## src/rtl/nes_controller_poller.sv

```systemverilog
// nes_controller_poller: polls shared-latch NES/SNES pads with detection, auto-poll and edge reporting
module nes_controller_poller #(
    parameter int NUM_CONTROLLERS   = 4,
    parameter int DATA_BITS         = 8,
    parameter int LATCH_PULSE_WIDTH = 2,
    parameter int CLK_HALF_PERIOD   = 1,
    parameter int AUTO_POLL_PERIOD  = 0,
    parameter int DETECT            = 1
) (
    input  logic                                 clk,
    input  logic                                 rst,
    input  logic                                 start_fetch_i,
    output logic                                 busy_o,
    output logic                                 valid_o,
    output logic                                 controller_clk_o,
    output logic                                 controller_latch_o,
    input  logic [NUM_CONTROLLERS-1:0]           controller_serial_LIST_ni,
    output logic [NUM_CONTROLLERS*DATA_BITS-1:0] data_LIST_o,
    output logic [NUM_CONTROLLERS-1:0]           connected_o,
    output logic [NUM_CONTROLLERS*DATA_BITS-1:0] pressed_LIST_o,
    output logic [NUM_CONTROLLERS*DATA_BITS-1:0] released_LIST_o
);
    localparam int N  = DATA_BITS + DETECT;
    localparam int PW = $clog2((LATCH_PULSE_WIDTH > CLK_HALF_PERIOD ? LATCH_PULSE_WIDTH : CLK_HALF_PERIOD) + 1);
    localparam int SW = $clog2(N + 1);
    localparam int AW = AUTO_POLL_PERIOD > 1 ? $clog2(AUTO_POLL_PERIOD) : 1;
    localparam logic [AW-1:0] AP_MAX = AW'(AUTO_POLL_PERIOD > 0 ? AUTO_POLL_PERIOD - 1 : 0);
    localparam logic [PW-1:0] L_MAX  = PW'(LATCH_PULSE_WIDTH - 1);
    localparam logic [PW-1:0] H_MAX  = PW'(CLK_HALF_PERIOD - 1);
    localparam logic [SW-1:0] N_CNT  = SW'(N);

    typedef enum logic [4:0] {
        IDLE  = 5'b00001,
        LATCH = 5'b00010,
        LOW   = 5'b00100,
        HIGH  = 5'b01000,
        DONE  = 5'b10000
    } state_t;

    state_t state, state_nx;
    logic [PW-1:0] phase;
    logic [SW-1:0] samples;
    logic [AW-1:0] ap_cnt;
    logic tick, launch, phase_end, sample, commit;
    logic [N-1:0] shift [NUM_CONTROLLERS];
    logic [NUM_CONTROLLERS*DATA_BITS-1:0] new_data;
    logic [NUM_CONTROLLERS-1:0] new_conn;

    assign tick      = AUTO_POLL_PERIOD != 0 && ap_cnt == AP_MAX;
    assign launch    = state == IDLE && (start_fetch_i || tick);
    assign phase_end = phase == (state == LATCH ? L_MAX : H_MAX);
    assign sample    = state == LOW && phase_end;
    assign commit    = state == HIGH && phase_end && samples == N_CNT;

    always_ff @(posedge clk or posedge rst) begin
        if (rst) state <= IDLE;
        else     state <= state_nx;
    end

    always_comb begin
        state_nx = state == IDLE  ? (launch ? LATCH : IDLE)
                 : state == LATCH ? (phase_end ? LOW : LATCH)
                 : state == LOW   ? (phase_end ? HIGH : LOW)
                 : state == HIGH  ? (phase_end ? (samples == N_CNT ? DONE : LOW) : HIGH)
                 : IDLE;
    end

    always_comb begin
        busy_o             = state != IDLE;
        valid_o            = state == DONE;
        controller_latch_o = state == LATCH;
        controller_clk_o   = state == HIGH;
    end

    // Phase counter restarts on every state change; auto-poll counter restarts on every launch.
    always_ff @(posedge clk or posedge rst) begin
        if (rst) begin
            phase   <= '0;
            samples <= '0;
            ap_cnt  <= '0;
        end else begin
            phase   <= state_nx != state ? '0 : phase + PW'(1);
            samples <= launch ? '0 : samples + SW'(sample);
            ap_cnt  <= (launch || tick) ? '0 : ap_cnt + AW'(1);
        end
    end

    always_ff @(posedge clk or posedge rst) begin
        if (rst) begin
            for (int i = 0; i < NUM_CONTROLLERS; i++) shift[i] <= '0;
        end else if (sample) begin
            for (int i = 0; i < NUM_CONTROLLERS; i++) shift[i] <= {shift[i][N-2:0], ~controller_serial_LIST_ni[i]};
        end
    end

    // The trailing detect bit lands in bit 0; an absent port reads as all released.
    always_comb begin
        new_conn = '0;
        new_data = '0;
        for (int i = 0; i < NUM_CONTROLLERS; i++) begin
            new_conn[i] = DETECT != 0 ? shift[i][0] : 1'b1;
            new_data[i*DATA_BITS +: DATA_BITS] = new_conn[i] ? shift[i][N-1 -: DATA_BITS] : '0;
        end
    end

    always_ff @(posedge clk or posedge rst) begin
        if (rst) begin
            data_LIST_o     <= '0;
            connected_o     <= '0;
            pressed_LIST_o  <= '0;
            released_LIST_o <= '0;
        end else if (commit) begin
            data_LIST_o     <= new_data;
            connected_o     <= new_conn;
            pressed_LIST_o  <= new_data & ~data_LIST_o;
            released_LIST_o <= ~new_data & data_LIST_o;
        end
    end
endmodule

```

## config.mk

```make
export PLATFORM = ihp-sg13g2
export DESIGN_NAME = nes_controller_poller
export DESIGN_NICKNAME = d
export VERILOG_FILES = /design/src/rtl/nes_controller_poller.sv
export SDC_FILE = /design/constraint.sdc
export NUM_CORES = 1
export LEC_CHECK = 0
export BUFFER_PORTS_ARGS = -buffer_cell sg13g2_buf_2
export CAP_MARGIN = 20
export CELL_PAD_IN_SITES_DETAIL_PLACEMENT = 1
export CELL_PAD_IN_SITES_GLOBAL_PLACEMENT = 1
export CORE_ASPECT_RATIO = 0.7
export CORE_MARGIN = 20
export CORE_UTILIZATION = 40
export DETAILED_ROUTE_END_ITERATION = 7
export PLACE_DENSITY_LB_ADDON = 0.12
export SETUP_SLACK_MARGIN = 0.3
export SYNTH_ARGS = -nofsm -noshare
export SYNTH_HDL_FRONTEND = slang
export SYNTH_SLANG_ARGS = --single-unit
```

## constraint.sdc

```tcl
create_clock -name clk -period 3.4 [get_ports clk]
set_input_delay 0.51 -clock clk [delete_from_list [all_inputs] [get_ports clk]]
set_output_delay 0.51 -clock clk [all_outputs]
set_load 0.05 [all_outputs]
```

==> results by group, run 1 <==
Yosys
  – Post-synthesis simple-gate area fraction: 0.119
  – Largest area contributor in the netlist: dfrbpq_1
  – Syn nets: 521
  – Multiplexer area fraction after synthesis: 0.199
  – Syn Inst Count: 514
  – Seq/Total Area, Yosys: 0.597
  – Synth area leaders: dfrbpq_1, mux2_1, and2_1
  – Largest family of logic cells by synthesized area: multiplexers
  – Ys Warns: 1
  – Synth unique cells: 29
  – Cell Area, Synth: about 12000 µm²
  – Synth cell count leaders: dfrbpq_1, mux2_1, and2_1
  – Compound-Gate Fraction of Synth Area: 0.0165
  – Most common cell in the synthesized netlist: dfrbpq_1
  – Post-Syn Area per Cell: approximately 23 µm²
  – Synth Register Bits: between 100 and 150
  – Most used DFF post-synth: dfrbpq_1
  – Post-synthesis xor/xnor area fraction: 0.00842
  – Synth top area share: 0.597

Route
  – Routed wl Metal4: 141 µm
  – Routed wire length per instance: 29.4 µm
  – Wire length on Metal2: 11200 µm
  – Initial DRC count: 155
  – Wire length on Metal3: around 9500 µm
  – Post-DR vias/cell: 5.88
  – ANT nets after route: 0
  – DR pass1 iterations: 6
  – Drc violations: 0
  – Vias: 4173
  – Final wirelength: 20900 µm

STA
  – Final hold slack: 0.284 ns
  – Final setup vio count: 0
  – Skew final: approximately 0.0063 ns
  – Slew Viols, Final: 0
  – Relative slew slack: 0.864
  – Final period util: 0.536
  – Max Freq: roughly 550 MHz
  – Worst setup margin: about 1.6 ns
  – Count of final hold-check violations: 0
  – Worst Tran Pin Value: 0.342 ns
  – RSZ-0062 raised after global routing: false
  – Max-fanout violation count: 1
  – Setup TNS: 0 ns
  – Min Tclk post-route: roughly 1.8 ns

Finish
  – Nets@finish: 706
  – Ant. Diodes: 0
  – Finished Layout Cells: 710
  – Multi-input logic area: slightly above 4000 µm²
  – Util after Layout: 0.495
  – Filler instances: between 1500 and 2000
  – Final Instance Area: 14400 µm²
  – Reg area: between 7000 and 8000 µm²
  – Share of layout cells above drive strength 1: 0.231
  – Area delta synth->final: 19.0%

Setup path
  – Req. time, crit path: 3.64 ns
  – Crit path largest cell delay: 0.34 ns
  – Cell mode on critical path: buf_1
  – Slowest stage cell on the critical path: nor4_1
  – CP Data Arrival Time: about 2.1 ns
  – R2R cell count: 6
  – Crit path capture type: flop
  – Setup CP Type: flop to flop
  – Ordered list of cells on the worst path: nand2b_2 > nor4_1 > buf_1 > buf_1 > buf_1 > mux2_1
  – Critical Path Source Type: flop
  – Crit-path max FO: 8

Floorplan
  – Starting Density: 0.416
  – Vert. Die Dim: 185 µm
  – Tap Cells: 0
  – Core Box Area: ~29000 µm²
  – Die area: roughly 46000 µm²
  – I/O pin total: 111
  – Die Width: 248 µm
  – Row count: 37

CTS
  – CTS max path bufs: 3
  – Clk sinks: 147
  – Htree depth: 5
  – Later-pin clock latency in the skew report: 0.37 ns
  – Setup repair bufs after CTS: 0
  – TritonCTS clock tree: done
  – # hold bufs at CTS: 0
  – Post-CTS sizing: 0
  – Clk slew on worst S/H paths: 0.02 ns
  – Num CTS Buffers: 49
  – Root Driver: buf_8

Power and ir drop
  – Maximum vdd drop: 5.32 mV
  – Reported leakage power: 963 nW
  – Pwr Total: 4.74 mW
  – PwrDens: 330 nW/µm²

Global routing
  – Remaining Overflow, GRT: 0
  – Vias in the first global route: around 4700
  – Largest net degree at the start of global routing: 17
  – First-pass GRT wire length: 32900 µm
  – Initial antenna violation count: 0
  – GRT Total Usage: 0.0620

Job
  – # Max-Cap Violations: 0

Status
  – Failing checks: max-fanout violations
  – Status: finished with violations

Place
  – Cell Count Post-Placement: 648
  – Place WS: 1.56 ns
  – Buffers on Ports: 110
  – HPWL after DPL: 15700 µm
  – DP Area: 12800 µm²
  – Final RePlAce weighted congestion: 0.523

Min path
  – Min-delay worst type: primary input to flop
  – Hold Path Stages: 2
==> cell usage in the layout (no fill, tap or decap), drive strengths merged <==
master | Yosys | routed
dfrbpq | 147 | 147
and3 | 1 | 1
inv | 6 | 19
nand2b | 4 | 4
nor3 | 5 | 5
a21o | 3 | 3
nand3 | 1 | 1
a221oi | 1 | 1
nand2 | 36 | 36
mux2 | 132 | 132
a22oi | 1 | 1
nand3b | 2 | 2
nor4 | 3 | 3
nor2 | 41 | 41
a21oi | 10 | 10
nand4 | 3 | 3
or2 | 4 | 4
buf | 33 | 216
xnor2 | 6 | 6
xor2 | 1 | 1
and2 | 65 | 65
o21ai | 5 | 5
nor2b | 4 | 4
==> final cells by class <==
class,instances,share of cell area
multi-input cells,328,0.288
clock buffers,49,0.105
flip-flops and latches,147,0.502
inverters,6,0.00240
repair buffers,167,0.0983
clock inverters,13,0.00493
==> worst paths after layout <==
check	startpoint	endpoint	slack [ns]
worst max-delay path	state[3]$_DFF_PP0_	shift[4]$_DFFE_PP0P_	1.58
worst min-delay path	controller_serial_LIST_ni[0]	new_conn[0]$_DFFE_PP0P_	0.28
worst max register to register	state[3]$_DFF_PP0_	shift[4]$_DFFE_PP0P_	1.58
worst min register to register	released_LIST_o[23]$_DFFE_PP0P_	released_LIST_o[23]$_DFFE_PP0P_	0.31
max in group asynchronous	rst	pressed_LIST_o[12]$_DFFE_PP0P_	2.02
min in group asynchronous	rst	released_LIST_o[31]$_DFFE_PP0P_	0.41
==> registers in the layout, summed over array words and instances (netlist names) <==
register,cells
state,5
new_conn,4
pressed_LIST_o,32
phase,2
data_LIST_o,32
connected_o,4
shift,32
released_LIST_o,32
samples,4
==> routing by layer <==
layer	part of all wire	GRT usage	vias up
Metal5	0	0	-
Metal4	0.0068	0	0
Metal3	0.46	0.103	24
Metal2	0.54	0.151	1918
Metal1	-	-	2231
==> worst max-delay path, delay by kind of cell, from the launching register on <==
family                 cells  cell delay [ns]
and+or+nand+nor            2             0.53
muxes                      1             0.21
buffers and inverters      3             0.74
DFF                        1             0.21
==> cell families (layout without fill, tap and decap cells) <==
| group | count (synthesis) | count (layout) |
|---|---|---|
| AO/OA/AOI/OAI | 20 | 20 |
| buffers and inverters | 39 | 235 |
| flip-flops | 147 | 147 |
| AND/OR/NAND/NOR | 169 | 169 |
| XOR/XNOR | 7 | 7 |
| multiplexers | 132 | 132 |
==> report_power, final <==
part / switching (mW) / internal (mW) / total, mW
Sequential: 0.0505 / 2.42 / 2.47
Clock: 0.613 / 1.40 / 2.02
Combinational: 0.156 / 0.0952 / 0.251
Total: 0.819 / 3.92 / 4.74
(Power assumes the default switching activity.)
==> inputs of run 2 (changes only) <==
==> constraint.sdc (replaced) <==
create_clock -name clk -period 1.45 [get_ports clk]
set_input_delay 0.2175 -clock clk [delete_from_list [all_inputs] [get_ports clk]]
set_output_delay 0.2175 -clock clk [all_outputs]
set_load 0.05 [all_outputs]
==> run 2 against run 1 <==
The run still ends with max-fanout violations unresolved. Final cell count rose by 9.7%. Final area increased by 13%. Clock power up 130%. Via count grew 8.8%. Setup slack worse by 1.5 ns. Non-clock buffer count up 69.
==> results by group, run 2 (synthesis results as in run 1) <==
Setup path
  – Crit-path max FO: 8
  – Crit path capture type: flop
  – Critical Path Source Type: flop
  – Cell mode on critical path: buf_16
  – CP top delay family: buffers and inverters
  – CP Data Arrival Time: 1.58 ns
  – Crit path largest cell delay: 0.21 ns
  – Setup CP Type: flop to flop
  – Req. time, crit path: between 1.5 and 2 ns
  – Ordered list of cells on the worst path: buf_1 > nand2b_2 > nor3_2 > xnor2_1 > nand3b_1 > buf_8 > buf_16 > buf_16 > mux2_1
  – Slowest stage cell on the critical path: dfrbpq_2
  – WP buf/inv: 4

Route
  – Routed wire length per instance: ~30 µm
  – ANT nets after route: 0
  – Routed wl Metal4: 139 µm
  – Wire length on Metal2: 12800 µm
  – Final wirelength: 23300 µm
  – Drc violations: 0
  – Max Used Layer: Metal4
  – Vias: ~4500
  – DR pass1 iterations: 4
  – Wire length on Metal3: just over 10000 µm
  – Post-DR vias/cell: between 5 and 6
  – Initial DRC count: around 190

STA
  – Count of final hold-check violations: 0
  – Worst Tran Pin Value: ~0.25 ns
  – RSZ-0062 raised after global routing: true
  – Relative slew slack: 0.901
  – Setup TNS: 0 ns
  – Max Freq: ~750 MHz
  – Final period util: 0.916
  – Final setup vio count: 0
  – Min Tclk post-route: 1.33 ns
  – Skew final: between 0.009 and 0.01 ns
  – Worst setup margin: 0.122 ns
  – Max-fanout violation count: 1
  – Slew Viols, Final: 0

Global routing
  – Largest net degree at the start of global routing: 17
  – Vias in the first global route: 5059
  – Remaining Overflow, GRT: 0
  – Initial antenna violation count: 0
  – GRT Total Usage: 0.0669
  – First-pass GRT wire length: around 36000 µm

Floorplan
  – Die area: 45900 µm²
  – Tap Cells: 0
  – Vert. Die Dim: roughly 190 µm
  – Core Box Area: 29000 µm²
  – Starting Density: 0.416
  – Die Width: 248 µm
  – Row count: 37
  – I/O pin total: 111

Job
  – # Max-Cap Violations: 0

CTS
  – Clk sinks: 147
  – Later-pin clock latency in the skew report: 0.37 ns
  – Root Driver: buf_8
  – Htree depth: 5
  – CTS max path bufs: 3
  – Num CTS Buffers: 49
  – TritonCTS clock tree: done
  – Clk slew on worst S/H paths: 0.03 ns

Finish
  – Ant. Diodes: 0
  – Area delta synth->final: 34.9%
  – Nets@finish: 775
  – Finished Layout Cells: 779
  – Share of layout cells above drive strength 1: 0.309
  – Most frequent cells in the layout: dfrbpq_1, mux2_1, buf_2
  – Commonest non-fill, non-tap cell in the layout: dfrbpq_1

Place
  – Final RePlAce weighted congestion: about 0.52
  – Cell Count Post-Placement: 660
  – Buffers on Ports: 110
  – Place WS: 0.0116 ns
  – HPWL after DPL: 15900 µm

Status
  – Failing checks: max-fanout violations
  – Status: finished with violations

Power and ir drop
  – Pwr Total: between 10 and 15 mW
  – PwrDens: 706 nW/µm²
  – Reported leakage power: 883 nW
  – Maximum vdd drop: 8.55 mV

Min path
  – Min-delay worst type: primary input to flop
run 2: changes by cell type in the layout (fill, tap and decap cells not counted), sizes merged:
| cell | delta |
|---|---|
| buf | +65 |
| dlygate4sd3 | +4 |
run 2: worst paths after layout:
path                                            startpoint                              end  slack, ns  depth (start not counted)
min reg2reg                released_LIST_o[10]$_DFFE_PP0P_  released_LIST_o[10]$_DFFE_PP0P_       0.31                          1
max reg2reg                             state[1]$_DFF_PP0_       data_LIST_o[5]$_DFFE_PP0P_       0.12                          9
min                                          start_fetch_i             samples[1]$_DFF_PP0_       0.16                          3
min in group asynchronous                              rst      data_LIST_o[24]$_DFFE_PP0P_       0.24                          3
max in group asynchronous                              rst   pressed_LIST_o[20]$_DFFE_PP0P_       0.86                          4
max                                     state[1]$_DFF_PP0_       data_LIST_o[5]$_DFFE_PP0P_       0.12                          9
run 2: area by class of cell:
| class | instances | area, µm² |
|---|---|---|
| inverter | 6 | 39.9 |
| sequential | 147 | 7210 |
| timing repair buffer | 236 | 3220 |
| clock buffer | 49 | 1500 |
| fill | 1676 | 12700 |
| clock inverter | 13 | 70.8 |
| multi-input combinational | 328 | 4220 |
run 2: where the power goes:
group,internal (mW),switching [mW]
Clock,3.29,1.45
Combinational,0.427,0.508
Sequential,5.68,0.122
run 2: worst register-to-register path: stages, from the launching register on:
cell	delay, ns
dfrbpq_2	0.21
buf_1	0.08
nand2b_2	0.06
nor3_2	0.11
xnor2_1	0.12
nand3b_1	0.17
buf_8	0.14
buf_16	0.10
buf_16	0.09
mux2_1	0.13
run 2: routing by layer:
metal / global-route usage / up-vias
Metal1: - / 2373
Metal2: 0.164 / 2138
Metal3: 0.109 / 28
Metal4: 0.000486 / 0
Metal5: 0 / -
run 2: timing repair:
action / CTS / global route
endpoints found under the hold margin: 4 / 0
endpoints found under the setup margin: 140 / 148
pin swaps: 7 / 10
hold buffers: 4 / 0
gates resized for setup: 100 / 40
setup buffers: 38 / 15
run 2: metrics by stage:
step	instance area (µm²)	hold slack, ns	util
after global routing	16300	0.150	0.561
after global placement	12900	0.307	0.446
after detailed placement	12900	0.311	0.446
after CTS	15800	0.142	0.543
after floorplan	12100	0.290	-
final	16300	0.156	0.561
